Note: the PDK is modified. The flow below ran on ASAP7 with modified .lib files, in which the cells' delays, pin capacitances and power were randomly rescaled. The results are therefore not those of the original ASAP7. The other PDK files (.lef, .gds, wire RC) are unchanged.

### config.mk
export PLATFORM = asap7
export DESIGN_NAME = adder_result_collector
export DESIGN_NICKNAME = d
export VERILOG_FILES = /design/src/rtl/adder_pkg.sv /design/src/rtl/adder_sync_fifo.sv /design/src/rtl/adder_result_collector.sv
export SDC_FILE = /design/constraint.sdc
export NUM_CORES = 1
export LEC_CHECK = 0
export ABC_CLOCK_PERIOD_IN_PS = 730
export BUFFER_PORTS_ARGS = -buffer_cell BUFx2_ASAP7_75t_R
export CAP_MARGIN = 5
export CORE_MARGIN = 1.5
export CORE_UTILIZATION = 37
export CORNER = TC
export CTS_CLUSTER_DIAMETER = 20
export DETAILED_ROUTE_END_ITERATION = 10
export HOLD_SLACK_MARGIN = 12.0
export PLACE_DENSITY = 0.53
export SKIP_CTS_REPAIR_TIMING = 1
export SYNTH_ARGS = -nofsm -noshare
export SYNTH_HDL_FRONTEND = slang
export SYNTH_SLANG_ARGS = --single-unit
export TC_NLDM_LIB_FILES = /design/modified/asap7sc7p5t_AO_RVT_TT_nldm_211120.lib /design/modified/asap7sc7p5t_INVBUF_RVT_TT_nldm_220122.lib /design/modified/asap7sc7p5t_OA_RVT_TT_nldm_211120.lib /design/modified/asap7sc7p5t_SIMPLE_RVT_TT_nldm_211120.lib /design/modified/asap7sc7p5t_SEQ_RVT_TT_nldm_220123.lib
### constraint.sdc
# times in ps, capacitances in fF
create_clock -name clk -period 730 [get_ports clk]
set_input_delay 73 -clock clk [delete_from_list [all_inputs] [get_ports clk]]
set_output_delay 73 -clock clk [all_outputs]
set_load 5 [all_outputs]
### src/rtl/adder_pkg.sv
// adder_pkg: shared widths and defaults for the pipelined adder and its result collector
package adder_pkg;
  localparam int ADDER_DATA_W = 64;
  localparam int ADDER_FIFO_DEPTH = 16;
  localparam int ADDER_FRAME_LEN = 8;
  localparam int ADDER_PTR_W = $clog2(ADDER_FIFO_DEPTH);
  localparam int ADDER_LVL_W = ADDER_PTR_W + 1;
  function automatic int cnt_w(input int n);
    return n > 1 ? $clog2(n) : 1;
  endfunction
endpackage

### src/rtl/adder_sync_fifo.sv
// adder_sync_fifo: synchronous FIFO (push_i/pop_i pre-qualified, dout_o = head word, level_o = stored words)
module adder_sync_fifo
  import adder_pkg::*;
#(
  parameter int DATA_W = ADDER_DATA_W,
  parameter int DEPTH  = ADDER_FIFO_DEPTH
) (
  input  logic                   clk,
  input  logic                   rst,
  input  logic                   push_i,
  input  logic [DATA_W-1:0]      din_i,
  input  logic                   pop_i,
  output logic [DATA_W-1:0]      dout_o,
  output logic                   full_o,
  output logic                   empty_o,
  output logic [$clog2(DEPTH):0] level_o
);
  localparam int AW = $clog2(DEPTH);
  logic [DATA_W-1:0] mem_q [DEPTH];
  logic [AW-1:0] wr_ptr_q, wr_ptr_d, rd_ptr_q, rd_ptr_d;
  logic [AW:0] level_q, level_d;
  always_comb begin
    wr_ptr_d = push_i ? wr_ptr_q + AW'(1) : wr_ptr_q;
    rd_ptr_d = pop_i ? rd_ptr_q + AW'(1) : rd_ptr_q;
    level_d  = level_q + (AW+1)'(push_i) - (AW+1)'(pop_i);
  end
  always_ff @(posedge clk) begin
    if (rst) begin
      wr_ptr_q <= '0;
      rd_ptr_q <= '0;
      level_q  <= '0;
    end else begin
      wr_ptr_q <= wr_ptr_d;
      rd_ptr_q <= rd_ptr_d;
      level_q  <= level_d;
    end
  end
  always_ff @(posedge clk) if (push_i) mem_q[wr_ptr_q] <= din_i;
  assign dout_o  = mem_q[rd_ptr_q];
  assign full_o  = level_q == (AW+1)'(DEPTH);
  assign empty_o = level_q == '0;
  assign level_o = level_q;
endmodule

### src/rtl/adder_result_collector.sv
// adder_result_collector: buffers adder results into a framed valid/ready stream with sticky overflow (optional drop_count via COLLECTOR_DROP_CNT_EN)
module adder_result_collector
  import adder_pkg::*;
#(
  parameter int DATA_W    = ADDER_DATA_W,
  parameter int DEPTH     = ADDER_FIFO_DEPTH,
  parameter int FRAME_LEN = ADDER_FRAME_LEN
) (
  input  logic                   clk,
  input  logic                   rst,
  input  logic [DATA_W-1:0]      din,
  input  logic                   din_tvalid,
  output logic [DATA_W-1:0]      m_tdata,
  output logic                   m_tvalid,
  input  logic                   m_tready,
  output logic                   m_tlast,
  output logic [$clog2(DEPTH):0] fill_level,
  output logic                   overflow,
  input  logic                   clr_overflow
`ifdef COLLECTOR_DROP_CNT_EN
  ,
  output logic [15:0]            drop_count
`endif
);
  localparam int FW = cnt_w(FRAME_LEN);
  logic full, empty, pop, push, drop, is_last;
  logic ovf_q, ovf_d;
  logic [FW-1:0] fcnt_q, fcnt_d;
  assign pop     = m_tvalid & m_tready;
  assign push    = din_tvalid & (~full | pop);
  assign drop    = din_tvalid & full & ~pop;
  assign is_last = fcnt_q == FW'(FRAME_LEN - 1);
  adder_sync_fifo #(.DATA_W(DATA_W), .DEPTH(DEPTH)) u_fifo (
    .clk     (clk),
    .rst     (rst),
    .push_i  (push),
    .din_i   (din),
    .pop_i   (pop),
    .dout_o  (m_tdata),
    .full_o  (full),
    .empty_o (empty),
    .level_o (fill_level)
  );
  always_comb begin
    ovf_d  = drop ? 1'b1 : clr_overflow ? 1'b0 : ovf_q;
    fcnt_d = pop ? (is_last ? '0 : fcnt_q + FW'(1)) : fcnt_q;
  end
  always_ff @(posedge clk) begin
    if (rst) begin
      ovf_q  <= 1'b0;
      fcnt_q <= '0;
    end else begin
      ovf_q  <= ovf_d;
      fcnt_q <= fcnt_d;
    end
  end
  assign m_tvalid = ~empty;
  assign m_tlast  = m_tvalid & is_last;
  assign overflow = ovf_q;
`ifdef COLLECTOR_DROP_CNT_EN
  logic [15:0] dcnt_q, dcnt_d;
  always_comb begin
    dcnt_d = drop ? (clr_overflow ? 16'd1 : (&dcnt_q ? dcnt_q : dcnt_q + 16'd1))
                  : (clr_overflow ? 16'd0 : dcnt_q);
  end
  always_ff @(posedge clk) begin
    if (rst) dcnt_q <= '0;
    else dcnt_q <= dcnt_d;
  end
  assign drop_count = dcnt_q;
`endif
endmodule

### asap7_excerpts/config.mk
# From asap7/config.mk (excerpt)
# The design's config.mk overrides what is set with ?=.
export DONT_USE_CELLS          = *x1p*_ASAP7* *xp*_ASAP7*
export DONT_USE_CELLS          += SDF* ICG*
export IO_PLACER_H             ?= M4
export IO_PLACER_V             ?= M5
export MIN_ROUTING_LAYER       ?= M2
export MIN_CLK_ROUTING_LAYER   ?= M4
export MAX_ROUTING_LAYER       ?= M7
### asap7_excerpts/tech.lef
# From asap7/lef/asap7_tech_1x_201209.lef (excerpt)
LAYER M1
  TYPE ROUTING ;
  DIRECTION VERTICAL ;
  PITCH 0.036 ;
  WIDTH 0.018 ;
END M1
LAYER M2
  TYPE ROUTING ;
  DIRECTION HORIZONTAL ;
  WIDTH 0.018 ;
  PITCH 0.045 0.036 ;
END M2
LAYER M3
  TYPE ROUTING ;
  DIRECTION VERTICAL ;
  PITCH 0.036 ;
  WIDTH 0.018 ;
END M3
LAYER M4
  TYPE ROUTING ;
  DIRECTION HORIZONTAL ;
  PITCH 0.048 ;
  WIDTH 0.024 ;
END M4
LAYER M5
  TYPE ROUTING ;
  DIRECTION VERTICAL ;
  PITCH 0.048 ;
  WIDTH 0.024 ;
END M5
LAYER M6
  TYPE ROUTING ;
  DIRECTION HORIZONTAL ;
  PITCH 0.064 ;
  WIDTH 0.032 ;
END M6
LAYER M7
  TYPE ROUTING ;
  DIRECTION VERTICAL ;
  PITCH 0.064 ;
  WIDTH 0.032 ;
  TYPE ROUTING ;
  DIRECTION VERTICAL ;
END M7
# From asap7/lef/asap7sc7p5t_28_R_1x_220121a.lef (excerpt)
SITE asap7sc7p5t
  CLASS CORE ;
  SIZE 0.054 BY 0.270 ;
END asap7sc7p5t
### asap7_excerpts/setRC.tcl
# From asap7/setRC.tcl (excerpt)
# Resistance in kohm and capacitance in fF, per um of wire. Final timing uses extracted values instead.
set_layer_rc -layer M2 -resistance 4.62311E-02 -capacitance 1.84542E-01
set_layer_rc -layer M3 -resistance 3.63251E-02 -capacitance 1.53955E-01
set_layer_rc -layer M4 -resistance 2.03083E-02 -capacitance 1.89434E-01
set_layer_rc -layer M5 -resistance 1.93005E-02 -capacitance 1.71593E-01
set_layer_rc -layer M6 -resistance 1.18619E-02 -capacitance 1.76146E-01
set_layer_rc -layer M7 -resistance 1.25311E-02 -capacitance 1.47030E-01
set_wire_rc -signal -resistance 3.23151E-02 -capacitance 1.73323E-01
set_wire_rc -clock -resistance 5.13971E-02 -capacitance 1.44549E-01
### asap7_excerpts/modified/cells.lib
/* modified .lib: these are not the original PDK's values */
/* Excerpt of the modified library that the flow read. It holds, for a selection of cell families,
   the type with the most instances after synthesis of the first run. It also covers part of the
   worst setup path after layout of the first run. Some of that path's arcs have their delay table,
   with only the index points near the path's slews and loads. Where several tables fit an arc's
   edges, the slowest sets its delay; tables that set no delay on this path are left out. Further
   tables are examples, with their first few index points only. Units and nominal conditions, the
   same in each file, are given once. Everything else is left out. */
/* /design/modified/asap7sc7p5t_AO_RVT_TT_nldm_211120.lib (modified) */
library (asap7sc7p5t_AO_RVT_TT_nldm_211120) {
  delay_model : table_lookup;
  capacitive_load_unit (1,ff);
  leakage_power_unit : "1pW";
  time_unit : "1ps";
  voltage_unit : "1V";
  input_threshold_pct_fall : 50;
  input_threshold_pct_rise : 50;
  nom_voltage : 0.7;
  output_threshold_pct_fall : 50;
  output_threshold_pct_rise : 50;
  slew_lower_threshold_pct_fall : 10;
  slew_lower_threshold_pct_rise : 10;
  slew_upper_threshold_pct_fall : 90;
  slew_upper_threshold_pct_rise : 90;
  lu_table_template (delay_template_7x7_x1) {
    variable_1 : input_net_transition;
    variable_2 : total_output_net_capacitance;
  }
  power_lut_template (power_template_7x7_x1) {
    variable_1 : input_transition_time;
    variable_2 : total_output_net_capacitance;
  }
  cell (AOI21x1_ASAP7_75t_R) {
    area : 0.11664;
    leakage_power () {
      value : 77.445;
    }
    pin (Y) {
      direction : output;
      function : "(!A1 * !B) + (!A2 * !B)";
      timing () {
        related_pin : "A1";
        timing_sense : negative_unate;
        timing_type : combinational;
        cell_rise (delay_template_7x7_x1) {
          index_1 ("5, 10");
          index_2 ("0.36, 0.72");
          values ( \
            "8.63519, 10.2501", \
            "9.95327, 11.5528" \
          );
        }
      }
      internal_power () {
        related_pin : "B";
        when : "(!A1 * !A2)";
        rise_power (power_template_7x7_x1) {
          index_1 ("5, 10");
          index_2 ("0.36, 0.72");
          values ( \
            "0.154731, 0.157138", \
            "0.151226, 0.154221" \
          );
        }
      }
    }
    pin (A1) {
      direction : input;
      capacitance : 1.07914;
    }
    pin (A2) {
      direction : input;
      capacitance : 0.93439;
    }
    pin (B) {
      direction : input;
      capacitance : 1.10034;
    }
  }
}
/* /design/modified/asap7sc7p5t_INVBUF_RVT_TT_nldm_220122.lib (modified) */
library (asap7sc7p5t_INVBUF_RVT_TT_nldm_211120) {
  lu_table_template (delay_template_7x7_x1) {
    variable_1 : input_net_transition;
    variable_2 : total_output_net_capacitance;
  }
  cell (BUFx2_ASAP7_75t_R) {
    area : 0.0729;
    leakage_power () {
      value : 79.1271;
    }
    pin (Y) {
      direction : output;
      function : "A";
      timing () {
        related_pin : "A";
        timing_sense : positive_unate;
        timing_type : combinational;
        cell_fall (delay_template_7x7_x1) {
          index_1 ("5, 10, 20");
          index_2 ("1.44, 2.88, 5.76");
          values ( \
            "11.2661, 13.1258, 16.3361", \
            "12.2941, 14.1671, 17.3777", \
            "14.5389, 16.3597, 19.5295" \
          );
        }
      }
    }
    pin (A) {
      direction : input;
      capacitance : 0.448794;
    }
  }
  cell (INVx1_ASAP7_75t_R) {
    area : 0.04374;
    leakage_power () {
      value : 21.4867;
    }
    pin (Y) {
      direction : output;
      function : "!A";
      timing () {
        related_pin : "A";
        timing_sense : negative_unate;
        timing_type : combinational;
        cell_rise (delay_template_7x7_x1) {
          index_1 ("5, 10");
          index_2 ("0.72, 1.44, 2.88");
          values ( \
            "7.45972, 10.6286, 16.8215", \
            "9.39531, 12.5452, 18.6979" \
          );
        }
      }
    }
    pin (A) {
      direction : input;
      capacitance : 0.533138;
    }
  }
}
/* /design/modified/asap7sc7p5t_OA_RVT_TT_nldm_211120.lib (modified) */
library (asap7sc7p5t_OA_RVT_TT_nldm_211120) {
  lu_table_template (delay_template_7x7_x1) {
    variable_1 : input_net_transition;
    variable_2 : total_output_net_capacitance;
  }
  power_lut_template (power_template_7x7_x1) {
    variable_1 : input_transition_time;
    variable_2 : total_output_net_capacitance;
  }
  cell (OA211x2_ASAP7_75t_R) {
    area : 0.11664;
    leakage_power () {
      value : 66.5473;
    }
    pin (Y) {
      direction : output;
      function : "(A1 * B * C) + (A2 * B * C)";
      timing () {
        related_pin : "A2";
        timing_sense : positive_unate;
        timing_type : combinational;
        cell_fall (delay_template_7x7_x1) {
          index_1 ("80, 160, 320");
          index_2 ("1.44, 2.88, 5.76");
          values ( \
            "39.4376, 42.4756, 47.3102", \
            "50.6952, 53.9815, 59.0649", \
            "66.8919, 70.4206, 75.9862" \
          );
        }
      }
      internal_power () {
        related_pin : "C";
        when : "(!A1 * A2 * B)";
        rise_power (power_template_7x7_x1) {
          index_1 ("5, 10, 20");
          index_2 ("1.44, 2.88");
          values ( \
            "0.103997, 0.107413", \
            "0.102908, 0.106401", \
            "0.102132, 0.105357" \
          );
        }
      }
    }
    pin (A1) {
      direction : input;
      capacitance : 0.346545;
    }
    pin (A2) {
      direction : input;
      capacitance : 0.367005;
    }
    pin (B) {
      direction : input;
      capacitance : 0.279607;
    }
    pin (C) {
      direction : input;
      capacitance : 0.287162;
    }
  }
  cell (OA33x2_ASAP7_75t_R) {
    area : 0.1458;
    pin (Y) {
      direction : output;
      function : "(A1 * B1) + (A1 * B2) + (A1 * B3) + (A2 * B1) + (A2 * B2) + (A2 * B3) + (A3 * B1) + (A3 * B2) + (A3 * B3)";
      timing () {
        related_pin : "A3";
        timing_sense : positive_unate;
        timing_type : combinational;
        when : "(!A1 * !A2 * B1 * B2 * B3)";
        cell_fall (delay_template_7x7_x1) {
          index_1 ("10, 20, 40");
          index_2 ("1.44, 2.88");
          values ( \
            "30.2022, 33.3739", \
            "32.0433, 35.2163", \
            "36.4986, 39.6679" \
          );
        }
      }
    }
    pin (A1) {
      direction : input;
      capacitance : 0.366185;
    }
    pin (A2) {
      direction : input;
      capacitance : 0.344939;
    }
    pin (A3) {
      direction : input;
      capacitance : 0.390813;
    }
    pin (B1) {
      direction : input;
      capacitance : 0.389692;
    }
    pin (B2) {
      direction : input;
      capacitance : 0.375929;
    }
    pin (B3) {
      direction : input;
      capacitance : 0.415398;
    }
  }
}
/* /design/modified/asap7sc7p5t_SIMPLE_RVT_TT_nldm_211120.lib (modified) */
library (asap7sc7p5t_SIMPLE_RVT_TT_nldm_211120) {
  lu_table_template (delay_template_7x7_x1) {
    variable_1 : input_net_transition;
    variable_2 : total_output_net_capacitance;
  }
  cell (AND2x2_ASAP7_75t_R) {
    area : 0.08748;
    pin (Y) {
      direction : output;
      function : "(A * B)";
      timing () {
        related_pin : "A";
        timing_sense : positive_unate;
        timing_type : combinational;
        cell_fall (delay_template_7x7_x1) {
          index_1 ("10, 20, 40");
          index_2 ("1.44, 2.88");
          values ( \
            "14.3385, 16.4694", \
            "16.7769, 18.8308", \
            "21.1597, 23.2727" \
          );
        }
      }
    }
    pin (A) {
      direction : input;
      capacitance : 0.483326;
    }
    pin (B) {
      direction : input;
      capacitance : 0.526322;
    }
  }
  cell (AND3x1_ASAP7_75t_R) {
    area : 0.08748;
    leakage_power () {
      value : 68.5168;
    }
    pin (Y) {
      direction : output;
      function : "(A * B * C)";
    }
    pin (A) {
      direction : input;
      capacitance : 0.589755;
    }
    pin (B) {
      direction : input;
      capacitance : 0.553015;
    }
    pin (C) {
      direction : input;
      capacitance : 0.55229;
    }
  }
  cell (FAx1_ASAP7_75t_R) {
    area : 0.20412;
    leakage_power () {
      value : 144.289;
    }
    pin (CON) {
      direction : output;
      function : "(!A * !B) + (!A * !CI) + (!B * !CI)";
      timing () {
        related_pin : "A";
        timing_sense : negative_unate;
        timing_type : combinational;
        cell_rise (delay_template_7x7_x1) {
          index_1 ("5, 10, 20");
          index_2 ("0.72, 1.44, 2.88");
          values ( \
            "16.9035, 21.8621, 31.725", \
            "18.3115, 23.3174, 33.1682", \
            "20.8309, 25.8306, 35.7206" \
          );
        }
      }
    }
    pin (SN) {
      direction : output;
      function : "(A * B * !CI) + (A * !B * CI) + (!A * B * CI) + (!A * !B * !CI)";
    }
    pin (A) {
      direction : input;
      capacitance : 1.69907;
    }
    pin (B) {
      direction : input;
      capacitance : 1.85694;
    }
    pin (CI) {
      direction : input;
      capacitance : 1.38985;
    }
  }
  cell (NAND2x1_ASAP7_75t_R) {
    area : 0.08748;
    leakage_power () {
      value : 35.5818;
    }
    pin (Y) {
      direction : output;
      function : "(!A) + (!B)";
      timing () {
        related_pin : "A";
        timing_sense : negative_unate;
        timing_type : combinational;
        cell_rise (delay_template_7x7_x1) {
          index_1 ("5, 10, 20");
          index_2 ("0.72, 1.44");
          values ( \
            "6.64134, 8.53843", \
            "7.7392, 9.69856", \
            "10.0804, 12.0029" \
          );
        }
      }
    }
    pin (A) {
      direction : input;
      capacitance : 0.970379;
    }
    pin (B) {
      direction : input;
      capacitance : 0.970524;
    }
  }
  cell (NOR2x1_ASAP7_75t_R) {
    area : 0.08748;
    leakage_power () {
      value : 53.3408;
    }
    pin (Y) {
      direction : output;
      function : "(!A * !B)";
      timing () {
        related_pin : "A";
        timing_sense : negative_unate;
        timing_type : combinational;
        cell_rise (delay_template_7x7_x1) {
          index_1 ("5, 10");
          index_2 ("0.72, 1.44");
          values ( \
            "6.64724, 8.65669", \
            "7.72415, 9.74946" \
          );
        }
      }
    }
    pin (A) {
      direction : input;
      capacitance : 0.720979;
    }
    pin (B) {
      direction : input;
      capacitance : 0.73237;
    }
  }
  cell (OR4x1_ASAP7_75t_R) {
    area : 0.10206;
    leakage_power () {
      value : 74.6146;
    }
    pin (Y) {
      direction : output;
      function : "(A) + (B) + (C) + (D)";
      timing () {
        related_pin : "A";
        timing_sense : positive_unate;
        timing_type : combinational;
        cell_rise (delay_template_7x7_x1) {
          index_1 ("5, 10, 20");
          index_2 ("0.72, 1.44, 2.88");
          values ( \
            "7.693, 9.44045, 12.7596", \
            "8.6591, 10.3983, 13.7205", \
            "10.3206, 12.0608, 15.3873" \
          );
        }
      }
    }
    pin (A) {
      direction : input;
      capacitance : 0.417322;
    }
    pin (B) {
      direction : input;
      capacitance : 0.386298;
    }
    pin (C) {
      direction : input;
      capacitance : 0.383444;
    }
    pin (D) {
      direction : input;
      capacitance : 0.397062;
    }
  }
  cell (XNOR2x2_ASAP7_75t_R) {
    area : 0.16038;
    leakage_power () {
      value : 156.114;
    }
    pin (Y) {
      direction : output;
      function : "(A * B) + (!A * !B)";
      timing () {
        related_pin : "A";
        timing_sense : positive_unate;
        timing_type : combinational;
        when : "B";
        cell_rise (delay_template_7x7_x1) {
          index_1 ("5, 10");
          index_2 ("1.44, 2.88, 5.76");
          values ( \
            "14.3002, 16.7136, 20.8581", \
            "15.0542, 17.4673, 21.6126" \
          );
        }
      }
    }
    pin (A) {
      direction : input;
      capacitance : 0.680859;
    }
    pin (B) {
      direction : input;
      capacitance : 0.658244;
    }
  }
}
/* /design/modified/asap7sc7p5t_SEQ_RVT_TT_nldm_220123.lib (modified) */
library (asap7sc7p5t_SEQ_RVT_TT_nldm_220123) {
  lu_table_template (delay_template_7x7) {
    variable_1 : input_net_transition;
    variable_2 : total_output_net_capacitance;
  }
  power_lut_template (passive_power_template_7x1) {
    variable_1 : input_transition_time;
  }
  cell (DFFHQNx1_ASAP7_75t_R) {
    area : 0.2916;
    leakage_power () {
      value : 133.247;
    }
    pin (QN) {
      direction : output;
      function : "IQN";
    }
    pin (CLK) {
      direction : input;
      capacitance : 0.394031;
      internal_power () {
        when : "(!D * !QN)";
        fall_power (passive_power_template_7x1) {
          index_1 ("5, 10");
          values ( \
            "0.539407, 0.536181" \
          );
        }
      }
    }
    pin (D) {
      direction : input;
      capacitance : 0.463822;
    }
    ff (IQN,IQNN) {
      clocked_on : "CLK";
      next_state : "!D";
    }
  }
  cell (DFFHQNx3_ASAP7_75t_R) {
    area : 0.32076;
    pin (QN) {
      direction : output;
      function : "IQN";
      timing () {
        related_pin : "CLK";
        timing_sense : non_unate;
        timing_type : rising_edge;
        cell_fall (delay_template_7x7) {
          index_1 ("5, 10");
          index_2 ("23.04, 46.08");
          values ( \
            "104.725, 132.875", \
            "106.408, 134.576" \
          );
        }
      }
    }
    pin (CLK) {
      direction : input;
      capacitance : 0.394467;
    }
    pin (D) {
      direction : input;
      capacitance : 0.463704;
    }
    ff (IQN,IQNN) {
      clocked_on : "CLK";
      next_state : "!D";
    }
  }
}
# results with the modified .lib
## The excerpt's cells in the synthesized netlist of the first run

Instances and area:

| cell type | number | total area (µm²) |
|---|---|---|
| DFFHQNx1 | 1,045 | 304.722 |
| AOI21x1 | 835 | 97.394 |
| INVx1 | 533 | 23.313 |
| NAND2x1 | 522 | 45.665 |
| OA211x2 | 513 | 59.836 |
| BUFx2 | 419 | 30.545 |
| NOR2x1 | 129 | 11.285 |
| OA33x2 | 128 | 18.662 |
| AND3x1 | 79 | 6.911 |
| AND2x2 | 77 | 6.736 |
| XNOR2x2 | 5 | 0.802 |
| OR4x1 | 4 | 0.408 |
| FAx1 | 1 | 0.204 |
| types not in the excerpt (22) | 1,236 | 119.031 |
| all cells | 5,526 | 725.515 |

## Slew, load and delay along the final worst setup path of the first run

Extracted parasitics: loads include the wires, and delays are computed at the effective capacitance, not at the whole load.

- Kind: register to output
- Clock arrival at the launching flip-flop: 53.9 ps

Arc by arc:

| cell type | pins | edges | wire delay to the input (ps) | input slew (ps) | fanout | load capacitance (fF) | arc delay (ps) | arrival at the output (ps) |
|---|---|---|---|---|---|---|---|---|
| DFFHQNx3 | CLK to QN | rise to fall | 0.0 | 8.1 | 37 | 37.25 | 119.8 | 173.7 |
| BUFx6f | A to Y | fall to fall | 5.5 | 116.3 | 90 | 74.37 | 30.7 | 209.9 |
| OA211x2 | A2 to Y | fall to fall | 75.6 | 239.0 | 1 | 0.86 | 57.3 | 342.9 |
| OA33x2 | A3 to Y | fall to fall | 0.1 | 14.3 | 1 | 0.60 | 29.1 | 372.1 |
| AND2x2 | A to Y | fall to fall | 0.0 | 11.0 | 1 | 1.02 | 13.9 | 386.1 |
| BUFx2 | A to Y | fall to fall | 0.1 | 5.7 | 1 | 5.17 | 15.4 | 401.7 |

- Arrival: 402.3 ps
- Data required time: 657.0 ps
- Slack: 254.7 ps

# results with the modified .lib
==> results.tsv, run 1 <==
stage	metric	value	unit
cells_and_area	mostFrequentLayoutCell	DFFHQNx1	
global_routing	grt_pass1_vias	43380	
clock_tree	h-tree-depth	3	
logic_synthesis	ys_ff_latch	1045	
logic_synthesis	syn_area	725.5	sq um
routing	drt_iter0_drc	1411	
routing	routed_wl	18710	um
critical_path	critPathMaxStageDelay	120	ps
routing	ant_nets	0	
floorplanning	core_area	1946	sq um
routing	wl_m2	8246	um
floorplanning	die_area	2235	sq um
power_and_ir_drop	p_leak	371.2	nW
sta	setup_slack	254.7	ps
logic_synthesis	synthFlopType	DFFHQNx1	
critical_path	r2r-end	u_fifo.mem_q[7][26]$_DFFE_PP_	
critical_path	required	657	ps
critical_path	rr_startpoint	u_fifo.level_o[2]$_SDFF_PP0_	
critical_path	path_depth	5	
routing	dr_wl_m4	1404	um
global_routing	grt_overflow	0	
critical_path	crit_slowest_cell	DFFHQNx3	
critical_path	worstPathArrival	402	ps
critical_path	crit_buf_inv	2	
critical_path	crit_family	flip-flops	
cells_and_area	num-nets-final	5292	
clock_tree	path_clk_slew	9	ps
routing	dr_wl_m3	8761	um
cells_and_area	layout_common_cells	1043 x DFFHQNx1, 835 x AOI21x1, 650 x AO21x1, 532 x INVx1, 522 x NAND2x1	
logic_synthesis	synth_top_area_share	0.4200	
sta	fin_skew	6.385	ps
floorplanning	die_x	47.28	um
clock_tree	cts.sinks	1045	
logic_synthesis	syn_inst	5526	
floorplanning	die_h	47.28	um
sta	setup_viol	0	
routing	vias	49770	
clock_tree	clockRootBuffer	BUFx16f	
power_and_ir_drop	p_clk_frac	0.240	
placement	dp_worst_setup_slack	319.7	ps
power_and_ir_drop	seqPwrFrac	0.468	
logic_synthesis	netlist_top_cells_area	DFFHQNx1 42%, AOI21x1 13%, OA211x2 8.2%	
power_and_ir_drop	switching_share	0.3235	
routing	drc	0	
sta	worst_pin_slew	268.9	ps
cells_and_area	drive_gt1_frac	0.2763	
critical_path	cp-endpoint	m_tdata[56]	
placement	io_buffer_count	140	
floorplanning	io_pins	141	
logic_synthesis	syn_avg_cell_area	0.1313	sq um
global_routing	globalRouteTotalUtil	0.09760	
sta	clock.fmax	2104	MHz
sta	drv_slew	0	
critical_path	path_max_fanout	90	
routing	detail_route.vias_per_cell	8.761	
power_and_ir_drop	intPower	3.470	mW
critical_path	cp-start-kind	register	
floorplanning	floorplan.initialDensity	0.3727	
sta	hold_violations	0	
routing	drt_pass1_iterations	4	
floorplanning	num_rows	163	
power_and_ir_drop	total_power	5.130	mW
sta	period_needed	475.3	ps
logic_synthesis	yosys.area.top_type	DFFHQNx1	
placement	dpl_cell_area	706.8	sq um
power_and_ir_drop	power-per-cell-area	6920	nW/um^2
routing	post_drt_wl_per_cell	3.294	um
status	status	complete, no violations	
critical_path	cp-end-kind	output port	
sta	fin_setup_tns	0	ps
cells_and_area	n_antenna_cell	0	
global_routing	grt_pass1_wl	27010	um
sta	max_slew_margin	0.1596	
power_and_ir_drop	max-vdd-ir-drop	2703	uV
global_routing	grt_start_max_net_pins	173	
critical_path	r2r_setup_slack	317	ps
clock_tree	cts_buffers	67	
cells_and_area	nFillCells	9149	
critical_path	reg2reg_depth	6	
sta	period_share	0.6511	
placement	gp_congestion	0.5342	
logic_synthesis	synthArstFlopShare	0	
logic_synthesis	ys_warn_count	1	
critical_path	critical_path_class	reg2out	
logic_synthesis	synth_nets	5596	
worst_hold_path	min_path_type	in2reg	
power_and_ir_drop	p_sw	1.660	mW
cells_and_area	area.growth.synth_to_final	2.178	%
power_and_ir_drop	pwr-share-comb	0.292	
logic_synthesis	synth-seq-area-share	0.4200	
clock_tree	cts_tree	built	
clock_tree	worstSkewPairLatency	55	ps
worst_hold_path	min_path_cells	2	
clock_tree	cts_max_path_buffers	3	
logic_synthesis	yosysUniqueCellTypes	35	
cells_and_area	final_util	0.3809	
sta	rsz0062_at_grt	no	
cells_and_area	final_area	741.3	sq um
run	drv_cap	0	
critical_path	crit_chain	BUFx6f > OA211x2 > OA33x2 > AND2x2 > BUFx2	
placement	dp_hpwl	9305	um
Yosys cell counts (5+ instances only):
cell / number
AND2x2: 77
AND2x4: 8
AND3x1: 79
AO21x1: 650
AO21x2: 378
AOI211x1: 5
AOI21x1: 835
BUFx2: 419
BUFx3: 55
BUFx4: 42
BUFx4f: 14
BUFx5: 24
BUFx6f: 33
DFFHQNx1: 1045
INVx1: 533
NAND2x1: 522
NOR2x1: 129
OA211x2: 513
OA33x2: 128
XNOR2x2: 5
worst min-delay path by stage:
stage,from,end,slack [ps]
3_3_place_gp,fcnt_q[1]$_SDFFE_PP0P_,fcnt_q[1]$_SDFFE_PP0P_,54
6_report,rst,u_fifo.wr_ptr_q[3]$_SDFFE_PP0P_,27
5_1_grt,rst,u_fifo.wr_ptr_q[3]$_SDFFE_PP0P_,21
2_1_floorplan,u_fifo.rd_ptr_q[2]$_SDFFE_PP0P_,register,52
4_1_cts,rst,u_fifo.wr_ptr_q[3]$_SDFFE_PP0P_,14
3_5_place_dp,fcnt_q[1]$_SDFFE_PP0P_,fcnt_q[1]$_SDFFE_PP0P_,55
kinds of logic (layout without fill, tap and decap cells):
kind of cell / Yosys count / count (layout) / share of synthesized area
buffers and inverters: 1120 / 867 / 0.09952
adders and majority gates: 1 / 1 / 0.0002813
DFF: 1045 / 1045 / 0.4200
and+or+nand+nor: 833 / 833 / 0.1016
xor gates and xnor gates: 7 / 7 / 0.001547
AOI/OAI and AO/OA: 2520 / 2520 / 0.3771
worst reg2reg max path: stages (launching register included):
cell and delay [ps]:
DFFHQNx1 77, AND4x1 45, AOI21x1 59, BUFx3 47, NAND2x1 31, BUFx3 24, AO21x1 112
power groups by stage:
stage	registers, mW	logic (mW)	clock network [mW]
after floorplan	2.41	1.30	0
after global placement	2.43	1.50	0
after detailed placement	2.44	1.51	0
after CTS	2.41	1.51	1.25
after global routing	2.42	1.59	1.30
final	2.40	1.50	1.23
per-layer routing:
metal	part of all wire	global-route usage	vias up
M6	0	0	0
M7	0	0	-
M1	-	-	18430
M4	0.075	0.02021	179
M5	0.016	0.01197	0
M2	0.44	0.2510	28890
M3	0.47	0.1917	2274
state kept, by name, summed over array words and instances, names as in the netlist, named ones only:
name	count
u_fifo.level_o	5
overflow	1
u_fifo.wr_ptr_q	4
u_fifo.mem_q	1024
u_fifo.rd_ptr_q	4
fcnt_q	3
stage by stage:
step                      hold WS (ps)  cells
after floorplan                  52.21   5526
after global placement           54.43   5560
after detailed placement         54.92   5560
after CTS                        13.78   5680
after global routing             20.82   5681
final                            27.20   5681
area by class of cell:
| class | count | area, sq um | area share |
|---|---|---|---|
| Clock buffer | 98 | 32.43 | 0.04374 |
| Tap cell | 408 | 11.90 | 0.01605 |
| Sequential cell | 1045 | 304.8 | 0.4111 |
| Inverter | 533 | 23.36 | 0.03151 |
| Multi-Input combinational cell | 3361 | 348.6 | 0.4702 |
| Timing Repair Buffer | 214 | 18.49 | 0.02494 |
| Clock inverter | 22 | 1.779 | 0.002399 |
No activity file was read; power rests on OpenSTA's default activity.
==> run 2: changes to the inputs <==
--- a/config.mk
+++ b/config.mk
@@ -5,7 +5,7 @@
 export SDC_FILE = /design/constraint.sdc
 export NUM_CORES = 1
 export LEC_CHECK = 0
-export ABC_CLOCK_PERIOD_IN_PS = 730
+export ABC_CLOCK_PERIOD_IN_PS = 400
 export BUFFER_PORTS_ARGS = -buffer_cell BUFx2_ASAP7_75t_R
 export CAP_MARGIN = 5
 export CORE_MARGIN = 1.5
@@ -14,7 +14,7 @@
 export CTS_CLUSTER_DIAMETER = 20
 export DETAILED_ROUTE_END_ITERATION = 10
 export HOLD_SLACK_MARGIN = 12.0
-export PLACE_DENSITY = 0.53
+export PLACE_DENSITY = 0.55
 export SKIP_CTS_REPAIR_TIMING = 1
 export SYNTH_ARGS = -nofsm -noshare
 export SYNTH_HDL_FRONTEND = slang
==> constraint.sdc (replaced) <==
# times in ps, capacitances in fF
create_clock -name clk -period 400 [get_ports clk]
set_input_delay 40 -clock clk [delete_from_list [all_inputs] [get_ports clk]]
set_output_delay 40 -clock clk [all_outputs]
set_load 5 [all_outputs]
# results with the modified .lib
==> run 2 against run 1 <==
Effect of this change: setup slack got worse by 240 ps; first-iteration DRC count fell by 14%; sequential share of layout area is 0.40 points lower; combinational power up 85%; largest power group unchanged; via count grew 0.35%; clock skew rose by 0.79 ps; highest routed layer unchanged; cell count rose by 1.3%; critical path depth grew 1; non-clock buffer count increased by 83; final area up 0.98%.
==> results.tsv, run 2 (same netlist as run 1, synthesis figures left out) <==
stage	metric	value	unit	change
status	status	complete, no violations		unchanged
sta	fin_setup_tns	0	ps	unchanged
placement	dp_hpwl	10060	um	was 9305 um
clock_tree	cts_max_path_buffers	3		unchanged
placement	gp_congestion	0.5385		was 0.5342
power_and_ir_drop	pwr-share-comb	0.296		was 0.292
global_routing	grt_pass1_vias	43030		was 43380
power_and_ir_drop	seqPwrFrac	0.468		about the same
sta	max_slew_margin	0.2661		was 0.1596
routing	detail_route.vias_per_cell	8.681		was 8.761
critical_path	cp-endpoint	m_tdata[25]		was m_tdata[56]
clock_tree	cts.sinks	1045		unchanged
clock_tree	cts_buffers	67		unchanged
sta	drv_slew	0		unchanged
power_and_ir_drop	p_sw	3.039	mW	was 1.660 mW
floorplanning	num_rows	163		unchanged
clock_tree	clockRootBuffer	BUFx16f		unchanged
cells_and_area	final_util	0.3846		was 0.3809
run	drv_cap	0		unchanged
sta	setup_slack	14.51	ps	was 254.7 ps
sta	setup_viol	0		unchanged
power_and_ir_drop	intPower	6.326	mW	was 3.470 mW
worst_hold_path	min_path_type	in2reg		unchanged
sta	holdWs	17.49	ps	was 27.20 ps
critical_path	r2r_setup_slack	53	ps	was 317 ps
cells_and_area	drive_gt1_frac	0.2861		was 0.2763
routing	ant_nets	0		unchanged
floorplanning	die_area	2235	sq um	unchanged
routing	drt_iter0_drc	1218		was 1411
placement	dpl_cell_area	714.8	sq um	was 706.8 sq um
critical_path	cp-start-kind	register		unchanged
routing	post_drt_wl_per_cell	3.255	um	was 3.294 um
critical_path	critical_path_class	reg2out		unchanged
power_and_ir_drop	power-per-cell-area	12510	nW/um^2	was 6920 nW/um^2
critical_path	worstPathArrival	345	ps	was 402 ps
critical_path	required	360	ps	was 657 ps
cells_and_area	num-nets-final	5375		was 5292
placement	dp_worst_setup_slack	83.80	ps	was 319.7 ps
clock_tree	worstSkewPairLatency	55	ps	about the same
critical_path	rr_startpoint	u_fifo.level_o[2]$_SDFF_PP0_		unchanged
sta	fin_skew	7.177	ps	was 6.385 ps
cells_and_area	n_antenna_cell	0		unchanged
routing	vias	49940		was 49770
floorplanning	core_area	1946	sq um	unchanged
critical_path	cp-end-kind	output port		unchanged
critical_path	path_max_fanout	45		was 90
cells_and_area	layout_common_cells	1043 x DFFHQNx1, 835 x AOI21x1, 650 x AO21x1, 532 x INVx1, 522 x NAND2x1		unchanged
cells_and_area	largest_reg_flops	1024		unchanged
routing	routed_wl	18730	um	was 18710 um
sta	period_share	0.9637		
critical_path	reg2reg_depth	6		unchanged
clock_tree	cts_tree	built		unchanged
critical_path	r2r-end	u_fifo.mem_q[4][23]$_DFFE_PP_		was u_fifo.mem_q[7][26]$_DFFE_PP_
routing	drc	0		unchanged
cells_and_area	regMostFlops	u_fifo.mem_q		unchanged
floorplanning	floorplan.initialDensity	0.3727		unchanged
sta	period_needed	385.5	ps	
clock_tree	path_clk_slew	12	ps	was 9 ps
global_routing	globalRouteTotalUtil	0.09751		was 0.09760
global_routing	grt_start_max_net_pins	88		was 173
cells_and_area	mostFrequentLayoutCell	DFFHQNx1		unchanged
cells_and_area	area.growth.synth_to_final	3.175	%	was 2.178%
power_and_ir_drop	p_leak	380.9	nW	was 371.2 nW
routing	drt_pass1_iterations	6		was 4
sta	worst_pin_slew	234.9	ps	was 268.9 ps
cells_and_area	final_area	748.6	sq um	was 741.3 sq um
sta	clock.fmax	2594	MHz	
floorplanning	io_pins	141		unchanged
global_routing	grt_pass1_wl	26930	um	was 27010 um
sta	hold_violations	0		unchanged
clock_tree	h-tree-depth	3		unchanged
power_and_ir_drop	switching_share	0.3245		was 0.3235
floorplanning	die_x	47.28	um	unchanged
power_and_ir_drop	p_clk_frac	0.236		was 0.240
critical_path	critPathMaxStageDelay	79	ps	was 120 ps
global_routing	grt_overflow	0		unchanged
floorplanning	die_h	47.28	um	unchanged
placement	io_buffer_count	140		unchanged
power_and_ir_drop	max-vdd-ir-drop	4835	uV	was 2703 uV
critical_path	crit_slowest_cell	DFFHQNx3		unchanged
sta	rsz0062_at_grt	no		unchanged
critical_path	crit_chain	INVx4 > BUFx6f > OA211x2 > OA33x2 > AND2x2 > BUFx2		was BUFx6f > OA211x2 > OA33x2 > AND2x2 > BUFx2
run 2: cell count changes in the layout (fill, tap and decap cells not counted), moves of 4 or more:
cell,delta
BUFx3,+47
BUFx6f,+27
BUFx2,+7
INVx2,-7
BUFx4f,+4
INVx3,-4
run 2: how the worst min path moves through the flow:
stage	startpoint	to	slack [ps]	cells after the start
final	din[57]	u_fifo.mem_q[2][57]$_DFFE_PP_	17	2
after global routing	din[16]	u_fifo.mem_q[4][16]$_DFFE_PP_	12	2
after CTS	rst	u_fifo.wr_ptr_q[3]$_SDFFE_PP0P_	-19	2
after detailed placement	rst	u_fifo.wr_ptr_q[3]$_SDFFE_PP0P_	53	2
after global placement	rst	u_fifo.wr_ptr_q[3]$_SDFFE_PP0P_	53	2
after floorplan	rst	u_fifo.wr_ptr_q[3]$_SDFFE_PP0P_	35	1
run 2: routing by layer:
layer / global-route usage / vias to the layer above / routed length (um) / part of all wire
M7: 0 / - / 0 / 0
M6: 0 / 0 / 0 / 0
M5: 0.01372 / 0 / 276 / 0.015
M4: 0.01777 / 198 / 1548 / 0.083
M3: 0.1948 / 2612 / 8919 / 0.48
M2: 0.2473 / 28550 / 7983 / 0.43
M1: - / 18580 / - / -
run 2: critical path: cells and delay by family (launching register included):
kind            cells  cell delay (ps)
simple gates        1               14
buf+inv             3               89
compound gates      2               73
flops               1               79
run 2: power by group through the flow:
stage | Clock [mW] | Sequential [mW] | Combinational [mW]
floorplan | 0 | 4.39 | 2.37
global placement | 0 | 4.44 | 2.77
detailed placement | 0 | 4.45 | 2.78
CTS | 2.23 | 4.39 | 2.79
global route | 2.32 | 4.42 | 2.95
finish | 2.21 | 4.38 | 2.77
run 2: metrics by stage:
stage | instances | total power [mW]
4_1_cts | 5743 | 9.417
5_1_grt | 5753 | 9.691
3_5_place_dp | 5634 | 7.227
2_1_floorplan | 5526 | 6.760
6_report | 5753 | 9.365
3_3_place_gp | 5634 | 7.215
run 2: final cells by class:
cell class              instances  area, sq um
inverters                     533        23.36
fillers                      9039         1198
clock buffers                  97        31.97
repair buffers                297        26.94
flip-flops and latches       1045        304.8
clock inverters                12        1.006
multi-input cells            3361        348.6
well taps                     408        11.90
==> run 3: changes to the inputs <==
--- a/config.mk
+++ b/config.mk
@@ -18,5 +18,7 @@
 export SKIP_CTS_REPAIR_TIMING = 1
 export SYNTH_ARGS = -nofsm -noshare
 export SYNTH_HDL_FRONTEND = slang
+export SYNTH_HIERARCHICAL = 1
+export SYNTH_MINIMUM_KEEP_SIZE = 0
 export SYNTH_SLANG_ARGS = --single-unit
 export TC_NLDM_LIB_FILES = /design/modified/asap7sc7p5t_AO_RVT_TT_nldm_211120.lib /design/modified/asap7sc7p5t_INVBUF_RVT_TT_nldm_220122.lib /design/modified/asap7sc7p5t_OA_RVT_TT_nldm_211120.lib /design/modified/asap7sc7p5t_SIMPLE_RVT_TT_nldm_211120.lib /design/modified/asap7sc7p5t_SEQ_RVT_TT_nldm_220123.lib
# results with the modified .lib
==> run 3 against run 2 <==
Effect of this change: clock skew decreased by 1.3 ps; sequential share of layout area up 0.63 points; setup slack improved by 18 ps; combinational power down 10%; area after synthesis is 0.62% lower; sequential cell count unchanged; final area decreased by 1.5%; via count fell by 7.9%; core utilization down 0.49 points; die area is 0.59% lower; critical endpoint is now m_tdata[17]; largest cell class unchanged; highest routed layer unchanged.
==> results.tsv, run 3 <==
stage	metric	value	unit	change
status	status	complete, no violations		unchanged
clock_tree	cts.sinks	1045		unchanged
logic_synthesis	synthFlopType	DFFHQNx1		unchanged
worst_hold_path	min_to	u_fifo/mem_q[7][1]$_DFFE_PP_		was u_fifo.mem_q[2][57]$_DFFE_PP_
clock_tree	worstSkewPairLatency	55	ps	about the same
critical_path	critPathMaxStageDelay	93	ps	was 79 ps
critical_path	reg2reg_depth	10		was 6
logic_synthesis	syn_area	721.0	sq um	was 725.5 sq um
sta	setup_viol	0		unchanged
critical_path	r2r-end	u_fifo/mem_q[7][21]$_DFFE_PP_		was u_fifo.mem_q[4][23]$_DFFE_PP_
critical_path	crit_chain	BUFx6f > BUFx6f > OA211x2 > OA33x2 > AND2x2 > BUFx2		was INVx4 > BUFx6f > OA211x2 > OA33x2 > AND2x2 > BUFx2
critical_path	required	360	ps	about the same
floorplanning	core_area	1942	sq um	was 1946 sq um
routing	post_drt_wl_per_cell	2.794	um	was 3.255 um
routing	detail_route.vias_per_cell	7.873		was 8.681
global_routing	globalRouteTotalUtil	0.08521		was 0.09751
logic_synthesis	yosysUniqueCellTypes	34		was 35
sta	clock.fmax	2724	MHz	was 2594 MHz
floorplanning	die_h	47.14	um	was 47.28 um
global_routing	grt_overflow	0		unchanged
floorplanning	num_rows	163		unchanged
floorplanning	die_area	2222	sq um	was 2235 sq um
sta	fin_setup_tns	0	ps	unchanged
sta	period_share	0.9178		was 0.9637
placement	gp_congestion	0.5404		was 0.5385
sta	period_needed	367.1	ps	was 385.5 ps
cells_and_area	final_area	737.3	sq um	was 748.6 sq um
global_routing	grt_pass1_wl	23860	um	was 26930 um
worst_hold_path	min_from	din[1]		was din[57]
logic_synthesis	synth-seq-area-share	0.4226		was 0.4200
critical_path	rr_startpoint	u_fifo/level_o[1]$_SDFF_PP0_		was u_fifo.level_o[2]$_SDFF_PP0_
cells_and_area	num-nets-final	5452		was 5375
sta	drv_slew	0		unchanged
sta	hold_violations	0		unchanged
logic_synthesis	netlist_top_cells_area	DFFHQNx1 42%, NAND2x1 9.5%, OA211x2 8.3%		was DFFHQNx1 42%, AOI21x1 13%, OA211x2 8.2%
routing	routed_wl	16320	um	was 18730 um
critical_path	crit_buf_inv	3		unchanged
power_and_ir_drop	intPower	6.152	mW	was 6.326 mW
logic_synthesis	ys_top_cells_by_count	1045 x DFFHQNx1, 779 x NAND2x1, 649 x NOR2x1		was 1045 x DFFHQNx1, 835 x AOI21x1, 650 x AO21x1
critical_path	crit_slowest_cell	DFFHQNx3		unchanged
power_and_ir_drop	p_leak	390.8	nW	was 380.9 nW
sta	max_slew_margin	0.5217		was 0.2661
clock_tree	path_clk_slew	9	ps	was 12 ps
power_and_ir_drop	p_sw	2.693	mW	was 3.039 mW
global_routing	grt_start_max_net_pins	129		was 88
placement	io_buffer_count	140		unchanged
clock_tree	h-tree-depth	3		unchanged
logic_synthesis	synth_nets	5773		was 5596
logic_synthesis	syn_inst	5703		was 5526
critical_path	path_max_fanout	57		was 45
routing	dr_wl_m3	7559	um	was 8919 um
power_and_ir_drop	seqPwrFrac	0.462		was 0.468
clock_tree	cts_max_path_buffers	3		unchanged
logic_synthesis	synthArstFlopShare	0		unchanged
routing	drc	0		unchanged
power_and_ir_drop	p_clk_frac	0.256		was 0.236
power_and_ir_drop	switching_share	0.3044		was 0.3245
floorplanning	io_pins	141		unchanged
clock_tree	clockRootBuffer	BUFx16f		unchanged
routing	dr_wl_m4	1023	um	was 1548 um
worst_hold_path	min_path_type	in2reg		unchanged
clock_tree	cts_tree	built		unchanged
critical_path	crit_family	flip-flops		was buffers and inverters
logic_synthesis	syn_avg_cell_area	0.1264	sq um	was 0.1313 sq um
cells_and_area	regMostFlops	u_fifo/mem_q		was u_fifo.mem_q
placement	dp_hpwl	9467	um	was 10060 um
sta	worst_pin_slew	153.1	ps	was 234.9 ps
logic_synthesis	synth_top_area_share	0.4226		was 0.4200
sta	rsz0062_at_grt	no		unchanged
critical_path	r2r_setup_slack	42	ps	was 53 ps
cells_and_area	layout_common_cells	1042 x DFFHQNx1, 779 x NAND2x1, 649 x NOR2x1, 526 x INVx1, 514 x OA211x2		was 1043 x DFFHQNx1, 835 x AOI21x1, 650 x AO21x1, 532 x INVx1, 522 x NAND2x1
worst_hold_path	min_path_cells	2		unchanged
critical_path	cp-start-kind	register		unchanged
cells_and_area	largest_reg_flops	1024		unchanged
power_and_ir_drop	power-per-cell-area	12000	nW/um^2	was 12510 nW/um^2
floorplanning	die_x	47.14	um	was 47.28 um
logic_synthesis	ys_ff_latch	1045		unchanged
logic_synthesis	yosys.area.top_type	DFFHQNx1		unchanged
power_and_ir_drop	max-vdd-ir-drop	4225	uV	was 4835 uV
run	drv_cap	0		unchanged
critical_path	cp-end-kind	output port		unchanged
routing	drt_iter0_drc	1220		was 1218
clock_tree	cts_buffers	66		was 67
placement	dpl_cell_area	697.3	sq um	was 714.8 sq um
global_routing	grt_pass1_vias	40250		was 43030
logic_synthesis	yosysMostFrequentCell	DFFHQNx1		unchanged
cells_and_area	drive_gt1_frac	0.3402		was 0.2861
routing	ant_nets	0		unchanged
cells_and_area	mostFrequentLayoutCell	DFFHQNx1		unchanged
cells_and_area	area.growth.synth_to_final	2.259	%	was 3.175%
routing	drt_pass1_iterations	4		was 6
floorplanning	floorplan.initialDensity	0.3713		was 0.3727
sta	setup_slack	32.87	ps	was 14.51 ps
cells_and_area	n_antenna_cell	0		unchanged
sta	fin_skew	5.836	ps	was 7.177 ps
logic_synthesis	ys_warn_count	33		was 1
power_and_ir_drop	pwr-share-comb	0.281		was 0.296
routing	wl_m2	7392	um	was 7983 um
routing	vias	45980		was 49940
critical_path	cp_common_cell	BUFx6f		
critical_path	critical_path_class	reg2out		unchanged
placement	dp_worst_setup_slack	54.11	ps	was 83.80 ps
critical_path	worstPathArrival	327	ps	was 345 ps
[run 3: worst reg2reg max path, stage delays in order, from the launching register on]
cell and delay (ps):
DFFHQNx1 71, AND3x1 26, AND3x1 28, INVx6 12, AND2x2 17, OA21x2 27, BUFx3 22, NAND2x1 12
OR4x1 48, BUFx6f 24, OA21x2 54
[run 3: cell type report]
type / count / area [sq um]
Clock buffer: 95 / 32.50
Clock inverter: 23 / 2.318
Fill cell: 9060 / 1204
Inverter: 533 / 23.61
Multi-Input combinational cell: 3354 / 328.2
Sequential cell: 1045 / 304.8
Tap cell: 408 / 11.90
Timing Repair Buffer: 382 / 33.96
[run 3: cells by family (layout without fill, tap and decap cells)]
logic type | after synthesis | count (layout) | synth area share
buf+inv | 1304 | 1033 | 0.1222
simple gates | 1665 | 1665 | 0.2057
flops | 1045 | 1045 | 0.4226
compound gates | 1679 | 1679 | 0.2472
xor+xnor | 9 | 9 | 0.002002
fa+ha+maj | 1 | 1 | 0.0002831
[run 3: metrics by stage]
| step | total power, mW | std cells | utilization | hold slack [ps] |
|---|---|---|---|---|
| 2_1_floorplan | 6.231 | 5703 | - | 33.68 |
| 3_3_place_gp | 6.634 | 5651 | 0.3591 | 54.09 |
| 3_5_place_dp | 6.633 | 5651 | 0.3591 | 53.94 |
| 4_1_cts | 8.898 | 5769 | 0.3770 | -17.64 |
| 5_1_grt | 9.149 | 5840 | 0.3797 | 12.63 |
| 6_report | 8.846 | 5840 | 0.3797 | 18.06 |
[run 3: power groups by stage]
| stage | Sequential (mW) | Combinational, mW | Clock [mW] |
|---|---|---|---|
| global route | 4.11 | 2.65 | 2.39 |
| CTS | 4.10 | 2.50 | 2.30 |
| finish | 4.09 | 2.49 | 2.27 |
| global placement | 4.15 | 2.48 | 0 |
| floorplan | 4.12 | 2.12 | 0 |
| detailed placement | 4.15 | 2.48 | 0 |
[run 3: how the worst max path moves through the flow]
stage,endpoint,cells past startpoint,slack [ps]
after global placement,u_fifo/mem_q[7][22]$_DFFE_PP_,10,63
after global routing,m_tdata[17],6,24
final,m_tdata[17],6,33
after floorplan,u_fifo/level_o[4]$_SDFF_PP0_,14,74
after CTS,m_tdata[39],5,36
after detailed placement,u_fifo/mem_q[7][19]$_DFFE_PP_,10,54
[run 3: metal layers]
| metal | GRT usage | up-vias | share of wire |
|---|---|---|---|
| M1 | - | 18040 | - |
| M4 | 0.01618 | 221 | 0.063 |
| M2 | 0.2175 | 25890 | 0.45 |
| M6 | 0 | 0 | 0 |
| M3 | 0.1661 | 1831 | 0.46 |
| M5 | 0.01570 | 0 | 0.021 |
| M7 | 0 | - | 0 |
